==> src/rtl/seq_chunk_addsub.sv <==
// seq_chunk_addsub
//   Multi-cycle adder/subtractor. WIDTH-bit operands are summed CHUNK bits per
//   clock through a single CHUNK-bit ripple stage, with the carry held in a
//   register between chunks. A start/busy/done handshake fronts the block.
//   Subtraction is a + ~b + 1, with the carry-in seeded to 1.
// Ports
//   clk    clock, rising edge
//   rst    asynchronous active-high reset
//   start  request an operation (sampled only when not busy)
//   sub    0: a+b, 1: a-b (sampled with start)
//   a, b   WIDTH-bit operands (sampled with start)
//   busy   high while chunks are being processed
//   done   one-cycle pulse, results valid from this cycle
//   sum    registered result, held until the next result is loaded
//   cout   carry out of the MSB (sub: 1 = no borrow)
//   ovf    signed overflow (carry into MSB xor carry out of MSB)
module seq_chunk_addsub #(
   parameter int unsigned WIDTH = 16,
   parameter int unsigned CHUNK = 4
) (
   input  logic             clk,
   input  logic             rst,
   input  logic             start,
   input  logic             sub,
   input  logic [WIDTH-1:0] a,
   input  logic [WIDTH-1:0] b,
   output logic             busy,
   output logic             done,
   output logic [WIDTH-1:0] sum,
   output logic             cout,
   output logic             ovf
);

   localparam int unsigned NCHUNK = WIDTH / CHUNK;
   localparam int unsigned IDXW   = (NCHUNK > 1) ? $clog2(NCHUNK) : 1;

   typedef enum logic [1:0] {IDLE, RUN, DONE} state_t;

   state_t state, state_next;

   logic [WIDTH-1:0] op_a, op_b, sum_acc, acc_next;
   logic             carry;
   logic [IDXW-1:0]  idx;
   logic [31:0]      base;
   logic [CHUNK-1:0] chunk_a, chunk_b, chunk_s;
   logic             chunk_c, msb_cin;
   logic             last, accept;

   assign busy   = (state == RUN);
   assign done   = (state == DONE);
   assign last   = (idx == IDXW'(NCHUNK - 1));
   // start is only honoured outside RUN, so an in-flight op cannot be disturbed
   assign accept = start && (state != RUN);

   always_ff @(posedge clk or posedge rst) begin
      if (rst) state <= IDLE;
      else     state <= state_next;
   end

   always_comb begin
      state_next = state;
      unique case (state)
         IDLE:    if (accept) state_next = RUN;
         RUN:     if (last)   state_next = DONE;
         DONE:    state_next = accept ? RUN : IDLE;
         default: state_next = IDLE;
      endcase
   end

   // One CHUNK-bit ripple stage; the carry into the top bit of the chunk is
   // recovered from the sum bit, which on the final chunk is the MSB carry-in.
   always_comb begin
      base     = 32'(idx) * CHUNK;
      chunk_a  = op_a[base +: CHUNK];
      chunk_b  = op_b[base +: CHUNK];
      {chunk_c, chunk_s} = {1'b0, chunk_a} + {1'b0, chunk_b} + (CHUNK + 1)'(carry);
      msb_cin  = chunk_s[CHUNK-1] ^ chunk_a[CHUNK-1] ^ chunk_b[CHUNK-1];
      acc_next = sum_acc;
      acc_next[base +: CHUNK] = chunk_s;
   end

   always_ff @(posedge clk or posedge rst) begin
      if (rst) begin
         op_a    <= '0;
         op_b    <= '0;
         carry   <= 1'b0;
         idx     <= '0;
         sum_acc <= '0;
         sum     <= '0;
         cout    <= 1'b0;
         ovf     <= 1'b0;
      end else if (accept) begin
         op_a  <= a;
         op_b  <= sub ? ~b : b;
         carry <= sub;
         idx   <= '0;
      end else if (state == RUN) begin
         sum_acc <= acc_next;
         carry   <= chunk_c;
         idx     <= idx + 1'b1;
         if (last) begin
            sum  <= acc_next;
            cout <= chunk_c;
            ovf  <= chunk_c ^ msb_cin;
         end
      end
   end

endmodule

==> config.mk <==
export PLATFORM = ihp-sg13g2
export DESIGN_NAME = seq_chunk_addsub
export DESIGN_NICKNAME = d
export VERILOG_FILES = /design/src/rtl/seq_chunk_addsub.sv
export SDC_FILE = /design/constraint.sdc
export NUM_CORES = 1
export LEC_CHECK = 0
export ABC_AREA = 1
export BUFFER_PORTS_ARGS = -buffer_cell sg13g2_buf_2
export CAP_MARGIN = 5
export CORE_AREA = 25 25 140 143
export CTS_BUF_LIST = sg13g2_buf_2
export CTS_CLUSTER_DIAMETER = 40
export DETAILED_ROUTE_END_ITERATION = 8
export DIE_AREA = 0 0 165 168
export GPL_TIMING_DRIVEN = 0
export HOLD_SLACK_MARGIN = 0.12
export PLACE_DENSITY = 0.67
export SYNTH_ARGS = -nofsm -noshare
export SYNTH_HDL_FRONTEND = slang
export SYNTH_SLANG_ARGS = --single-unit
==> constraint.sdc <==
create_clock -name clk -period 4.4 [get_ports clk]
set_input_delay 1.32 -clock clk [delete_from_list [all_inputs] [get_ports clk]]
set_output_delay 1.32 -clock clk [all_outputs]
set_load 0.05 [all_outputs]
## After elaboration in Yosys (flattened, before gate mapping)

Cells that the tools add are included.

| storage, ports and cells | value |
|---|---|
| flip-flop bits (word level) | 71 |
| input bits | 36 |
| output and inout bits | 20 |
| word-level logic and storage cells | 44 |

| cells by class | value |
|---|---|
| add/sub/neg operators | 4 |
| equal/unequal tests | 6 |
| shifts and indexed selects | 4 |
| mux-type cells | 10 |
| bitwise gates (word level) | 5 |
| reductions and logical operators | 6 |

Operators by type and width:

| kind | count |
|---|---|
| 4-bit negator with 34-bit output | 1 |
| 4-bit by 34-bit variable shift with 16-bit output (first input constant) | 1 |
| 4-bit by 34-bit variable part select with 16-bit output | 1 |
| 16-bit by 5-bit variable part select with 4-bit output | 2 |
| 16-bit bitwise mux | 1 |
| 16-bit 2-to-1 mux | 1 |
| 16-bit inverter | 1 |
| 2-bit 2-to-1 mux | 4 |
| 2-bit case mux with 3 select lines | 1 |
| 4-bit by 4-bit adder with 5-bit output | 1 |
| 5-bit by 1-bit adder with 5-bit output | 1 |
| 2-bit == test (second input constant) | 2 |
| 2-bit by 1-bit inequality test with 1-bit output (second input constant) | 2 |
| 2-bit AND reduction | 2 |
| 1-bit 2-to-1 mux | 3 |
| 3-bit AND reduction | 1 |
| 1-bit bitwise XOR | 3 |
| 2-bit by 1-bit adder with 2-bit output (second input constant) | 1 |
| 2-bit by 1-bit == test with 1-bit output (second input constant) | 1 |
| 2-bit zero test | 1 |
| 2-bit inequality test (second input constant) | 1 |
| 2-bit nonzero test | 1 |
| 1-bit logical AND | 1 |
| 1-bit inverter | 1 |

## Longest topological paths before layout

Gate-level depths: netlist (run 1).

| logic depth | value |
|---|---|
| word-level depth | 6 |
| depth in mapped cells | 14 |
| gate-level depth less buffers | 14 |

## Least setup slack after synthesis (run 1)

No wires, ideal clock.

| timing | value |
|---|---|
| path type | register to output |
| start point | reg state[1] |
| end point | out busy |
| data arrival time | 0.772 ns |
| required time | 3.080 ns |
| setup slack | 2.308 ns |
| stages on the path, launching flop included | 5 |
| path buffers | 1 |
| cell sequence | dfrbpq_1 > inv_1 > nand2_1 > inv_1 > buf_1 |

| on the way | value |
|---|---|
| cells in the longest elaborated chain, start to end | 1 |

Ends and longest elaborated chain:

| what | RTL line | source |
|---|---|---|
| from (decl) | 39 | `state_t state, state_next;` |
| from (signal assigned) | 57 | `else state <= state_next;` |
| 2-bit by 1-bit == test with 1-bit output | 49 | `assign busy = (state == RUN);` |
| to (decl) | 27 | `output logic busy,` |

Every way passes these cells.

## Worst setup path after layout (run 1)

| timing | value |
|---|---|
| start point | reg state[0] |
| end point | out busy |

Same word-level chain as after synthesis.

==> impl_results.md, run 1 <==
* Layout cell share with drive strength beyond 1 at 16.8%
* Post-Syn Area per Cell at 16.9 sq um
* Min-delay worst type: reg2reg
* Critical path class: reg2out
* Pin count of the biggest net entering global routing at 17
* Global placement routability congestion at 0.501
* Final Max Slew Viols at 0
* Final hold slack at 0.293 ns
* Max-slew headroom at 87.5%
* Syn nets at 377
* Skew-Pair Late Insertion Delay at 0.34 ns
* LEAKAGE at 415 nW
* Post-route setup slack at 1.49 ns
* Worst EP required at 3.08 ns
* # Taps at 0
* Post-place setup slack at 1.85 ns
* CP endpoint kind: primary output
* Gr usage total at 5.91%
* Ports at 56
* Final setup viols at 0
* Setup_tns at 0 ns
* CTS root buffer: buf_2
* VDD IR max at 5.38 mV
* Num rows at 30
* Die width at 165 um
* Initial drt markers at 128
* Layout Skew at 0.0103 ns
* Crit-path max FO at 8
* Worst-Margin Slew at 0.313 ns
* Synthesized area at 0.00576 sq mm
* Starting Density at 44.5%
* First-pass iteration count of the detailed router at 4
* Grt total ovfl at 0
* CTS buffer count at 17
* DIE HEIGHT at 168 um
* Unrepaired setup endpoints after global routing: no
* Most common cell on crit path: buf_1
* Post-synth top area cell: dfrbpq_1
* Fin cells at 453
* Vias at 2,573
* Total wire length at 11,400 um
* N_diodes at 0
* CTS max path bufs at 2
* Fillcell total at 785
* Max stage delay on crit path at 0.21 ns
* Maximum clock frequency at 0.343 GHz
* Area grow syn2layout at 15.9%
* DRC viols at 0
* DIE AREA at 0.0277 sq mm
* Post-CTS Hold Fix Bufs at 0
* Final Cycle Share at 66.2%
* First-pass GRT wire length at 18,100 um
* Post-CTS sizing at 0
* Failing checks: fanout limit
* Max-cap violations at 0
* Yosys cell types at 21
* Final ANT Viol Nets at 0
* Htree depth at 4
* Sequential area share after synthesis at 57.0%
* Vias in the first global route at 2,798
* Routed len/inst at 25.3 um
* Critical Path AT at 1.59 ns
* Dpl hpwl at 9080 um
* Initial antenna violation count at 0
* Synth top area cells: dfrbpq_1 (57%), nand2_1 (7.6%), a21oi_1 (5.0%)
* Most frequent cells in the layout: buf_2 (72), dfrbpq_1 (67), nand2_1 (60)
* Final Critical Period at 2.91 ns
* Outcome: finished, violations left
* Final hold viol count at 0
* Sequence of cells on the critical path: nand2_1 > inv_1 > buf_1 > buf_1 > buf_1 > buf_2
* Final core occ at 51.6%
* Core area at 0.0130 sq mm
* Input/output buffers at 54
* Critical path's slowest cell: dfrbpq_1
* Most common cell after layout, fill and taps aside: buf_2
* Post CTS Setup Buffer Count at 0
* Ys Warns at 1
* Post-Synthesis Cells at 341
* Max-fanout violation count at 1
* Layout net count at 478
* CTS tree: done
* Placed Cells at 423
* Yosys top cell area share at 57.0%
* Drt via density at 5.68
* Clk slew on worst S/H paths at 0.06 ns
* Startpoint Class: register
* Power Density at 387 mW/mm^2
* #FFs+latches synth at 67
* CTS Sinks at 67
==> registers in the layout, indices dropped and copies added (netlist names) <==
name	count
state	2
idx	2
op_b	16
sum_acc	12
op_a	16
carry	1
sum	16
cout	1
ovf	1
==> stage by stage <==
| stage | instance area, sq um | total power [W] |
|---|---|---|
| 2_1_floorplan | 5760 | 0.00206 |
| 3_5_place_dp | 6460 | 0.00238 |
| 6_report | 6680 | 0.00259 |
| 5_1_grt | 6680 | 0.00277 |
| 4_1_cts | 6680 | 0.00260 |
| 3_3_place_gp | 6250 | 0.00232 |
==> where the power goes <==
group,total [W],switching (W),internal (W)
combinational,0.00104,0.000676,0.000366
sequential,0.00132,0.0000951,0.00122
clock,0.000226,0.000142,0.0000839
total,0.00259,0.000913,0.00167
==> worst max-delay path, delay by kind of cell, from the launching register on <==
kind / cells / cell delay (ns)
buffers and inverters: 5 / 0.85
flip-flops: 1 / 0.21
AND/OR/NAND/NOR: 1 / 0.19
==> synth_stat cells <==
master / instances
nand3_1: 18
nor2_2: 1
o21ai_1: 31
nand4_1: 3
dfrbpq_1: 67
buf_4: 2
inv_1: 24
buf_1: 13
nor2b_1: 9
buf_2: 1
or2_1: 2
and2_1: 1
nand2b_1: 3
nand2_2: 1
a21oi_1: 32
a22oi_1: 6
mux2_1: 14
xor2_1: 5
nand2_1: 60
nor2_1: 32
xnor2_1: 16
==> kinds of logic (layout without fill, tap and decap cells) <==
family,Yosys count,after routing,share of synthesized area (%)
AO/OA/AOI/OAI,69,69,11.0
multiplexers,14,14,4.41
XOR/XNOR,21,21,5.29
flip-flops,67,67,57.0
AND/OR/NAND/NOR,130,130,17.7
buffers and inverters,40,152,4.57
==> cell type report <==
| cell class | instances | area [sq um] | share of cell area, % |
|---|---|---|---|
| sequential | 67 | 3280 | 49.1 |
| multi-input combinational | 234 | 2220 | 33.2 |
| timing repair buffer | 82 | 693 | 10.4 |
| clock buffer | 17 | 154 | 2.31 |
| buffer | 16 | 132 | 1.98 |
| inverter | 24 | 131 | 1.96 |
| clock inverter | 13 | 70.8 | 1.06 |
==> per-layer routing <==
layer   global-route usage (%)  wire, um
Metal5                       0         0
Metal4                       0       131
Metal3                    10.1      5530
Metal2                    13.8      5780
==> final timing paths <==
| kind | start | endpoint | depth (start not counted) | slack (ns) |
|---|---|---|---|---|
| max | state[0] | busy | 6 | 1.49 |
| min | sum[5] | sum[5] | 2 | 0.29 |
| max reg2reg | idx[1] | sum_acc[11] | 13 | 2.59 |
| min reg2reg | sum[5] | sum[5] | 2 | 0.29 |
| max in group asynchronous | rst | op_a[4] | 5 | 2.48 |
| min in group asynchronous | rst | state[0] | 3 | 1.36 |
Power figures use the tool's default switching activity.
==> run 2, diff against run 1 <==
- PLACE_DENSITY: 0.67 -> 0.7
- clock period: 4.4 -> 2.4 ns (I/O delays scaled with it)
==> impl_results.md, run 2 (synthesized netlist as in run 1, its figures left out) <==
* Maximum clock frequency at 0.457 GHz
* Critical path class: reg2out (unchanged)
* Layout net count at 478 (unchanged)
* Drt via density at 5.73 (was 5.68)
* Vias at 2,595 (was 2,573)
* VDD IR max at 26.1 mV (was 5.38 mV)
* Final Max Slew Viols at 0 (unchanged)
* CP endpoint kind: primary output (unchanged)
* Crit-path max FO at 8 (unchanged)
* Num rows at 30 (unchanged)
* CTS Sinks at 67 (unchanged)
* Area of placed instances at 0.00646 sq mm (unchanged)
* Htree depth at 4 (unchanged)
* Initial antenna violation count at 0 (unchanged)
* Post-route setup slack at 0.211 ns (was 1.49 ns)
* Routed len/inst at 25.9 um (was 25.3 um)
* Post-place setup slack at 0.490 ns (was 1.85 ns)
* Most common cell on crit path: buf_1 (unchanged)
* CTS buffer count at 17 (unchanged)
* Area grow syn2layout at 16.0% (was 15.9%)
* Gr usage total at 5.91% (about the same)
* Skew-Pair Late Insertion Delay at 0.34 ns (about the same)
* Initial drt markers at 137 (was 128)
* # Taps at 0 (unchanged)
* Grt total ovfl at 0 (unchanged)
* First-pass GRT wire length at 18,100 um (about the same)
* Layout cell share with drive strength beyond 1 at 17.0% (was 16.8%)
* Core area at 0.0130 sq mm (unchanged)
* N_diodes at 0 (unchanged)
* DRC viols at 0 (unchanged)
* Most frequent cells in the layout: buf_2 (72), dfrbpq_1 (67), nand2_1 (59) (was buf_2 (72), dfrbpq_1 (67), nand2_1 (60))
* Finished Cell Area at 0.00668 sq mm (about the same)
* Final hold viol count at 0 (unchanged)
* DIE HEIGHT at 168 um (unchanged)
* Vias in the first global route at 2,703 (was 2,798)
* Die width at 165 um (unchanged)
* Outcome: finished, violations left (unchanged)
* LEAKAGE at 420 nW (was 415 nW)
* Final Critical Period at 2.19 ns
* Power Density at 712 mW/mm^2 (was 387 mW/mm^2)
* DIE AREA at 0.0277 sq mm (unchanged)
* CTS tree: done (unchanged)
* Max stage delay on crit path at 0.22 ns (was 0.21 ns)
* Final total power at 0.00476 W (was 0.00259 W)
* Critical path's slowest cell: dfrbpq_1 (unchanged)
* Final setup viols at 0 (unchanged)
* Global placement routability congestion at 0.502 (was 0.501)
* CTS max path bufs at 2 (unchanged)
* Critical Path AT at 1.47 ns (was 1.59 ns)
* Worst-Margin Slew at 0.335 ns (was 0.313 ns)
* Biggest regs: op_a (16), op_b (16), sum (16) (unchanged)
* CTS root buffer: buf_2 (unchanged)
* Total wire length at 11,700 um (was 11,400 um)
* Sequence of cells on the critical path: nand2_2 > inv_1 > buf_1 > buf_1 > buf_1 > buf_2 (was nand2_1 > inv_1 > buf_1 > buf_1 > buf_1 > buf_2)
* Max-fanout violation count at 1 (unchanged)
* Dpl hpwl at 9190 um (was 9080 um)
* Max-cap violations at 0 (unchanged)
* Post CTS Setup Buffer Count at 0 (unchanged)
* Final core occ at 51.6% (about the same)
* First-pass iteration count of the detailed router at 4 (unchanged)
* Unrepaired setup endpoints after global routing: no (unchanged)
* Startpoint Class: register (unchanged)
* Ports at 56 (unchanged)
* Layout Skew at 0.0111 ns (was 0.0103 ns)
* Fillcell total at 766 (was 785)
* Clk slew on worst S/H paths at 0.06 ns (about the same)
* Final ANT Viol Nets at 0 (unchanged)
* Failing checks: fanout limit (unchanged)
* Starting Density at 44.5% (unchanged)
* Final Cycle Share at 91.2%
* Input/output buffers at 54 (unchanged)
* Most common cell after layout, fill and taps aside: buf_2 (unchanged)
* Pin count of the biggest net entering global routing at 17 (unchanged)
* Max-slew headroom at 86.7% (was 87.5%)
* Min-delay worst type: reg2reg (unchanged)
* Worst EP required at 1.68 ns (was 3.08 ns)
[run 2: worst paths after layout]
check | end | slack, ns | start | cells past startpoint
max in group asynchronous | op_b[0] | 0.98 | rst | 5
max reg2reg | sum[2] | 0.56 | idx[1] | 11
min reg2reg | sum[13] | 0.29 | sum[13] | 2
min in group asynchronous | op_a[3] | 0.85 | rst | 3
min | sum[13] | 0.29 | sum[13] | 2
max | busy | 0.21 | state[0] | 6
[run 2: power by group]
| group | internal (W) | switching (W) | total, W |
|---|---|---|---|
| combinational | 0.000672 | 0.00125 | 0.00192 |
| clock | 0.000154 | 0.000267 | 0.000421 |
| sequential | 0.00224 | 0.000177 | 0.00242 |
[run 2: metrics by stage]
stage	setup TNS (ns)	hold WS, ns	cells
2_1_floorplan	0	0.268	341
3_3_place_gp	-9.09	0.276	395
3_5_place_dp	0	0.282	423
4_1_cts	0	0.299	453
5_1_grt	0	0.317	453
6_report	0	0.293	453
[run 2: cell type report]
class                   instances  area (sq um)  share of cell area (%)
clock buffers                  17           154                    2.31
inverters                      24           131                    1.95
repair buffers                 82           693                    10.4
plain buffers                  16           132                    1.98
flip-flops and latches         67          3280                    49.1
clock inverters                13          70.8                    1.06
multi-input cells             234          2220                    33.2
[run 2: worst max-delay path, delay by kind of cell, from the launching register on]
kind                   cells  cell delay [ns]
buffers and inverters      5             0.78
flip-flops                 1             0.22
AND/OR/NAND/NOR            1             0.13
[run 2: timing repair]
action	in CTS	in global routing
endpoints found under the setup margin	0	1
hold buffers	0	0
resized for setup	0	1
[run 2: per-layer routing]
metal / up-vias / routed length, um / track usage [%]
Metal1: 1389 / - / -
Metal2: 1155 / 5940 / 14.1
Metal3: 51 / 5450 / 9.88
Metal4: 0 / 321 / 0.0160
Metal5: - / 0 / 0
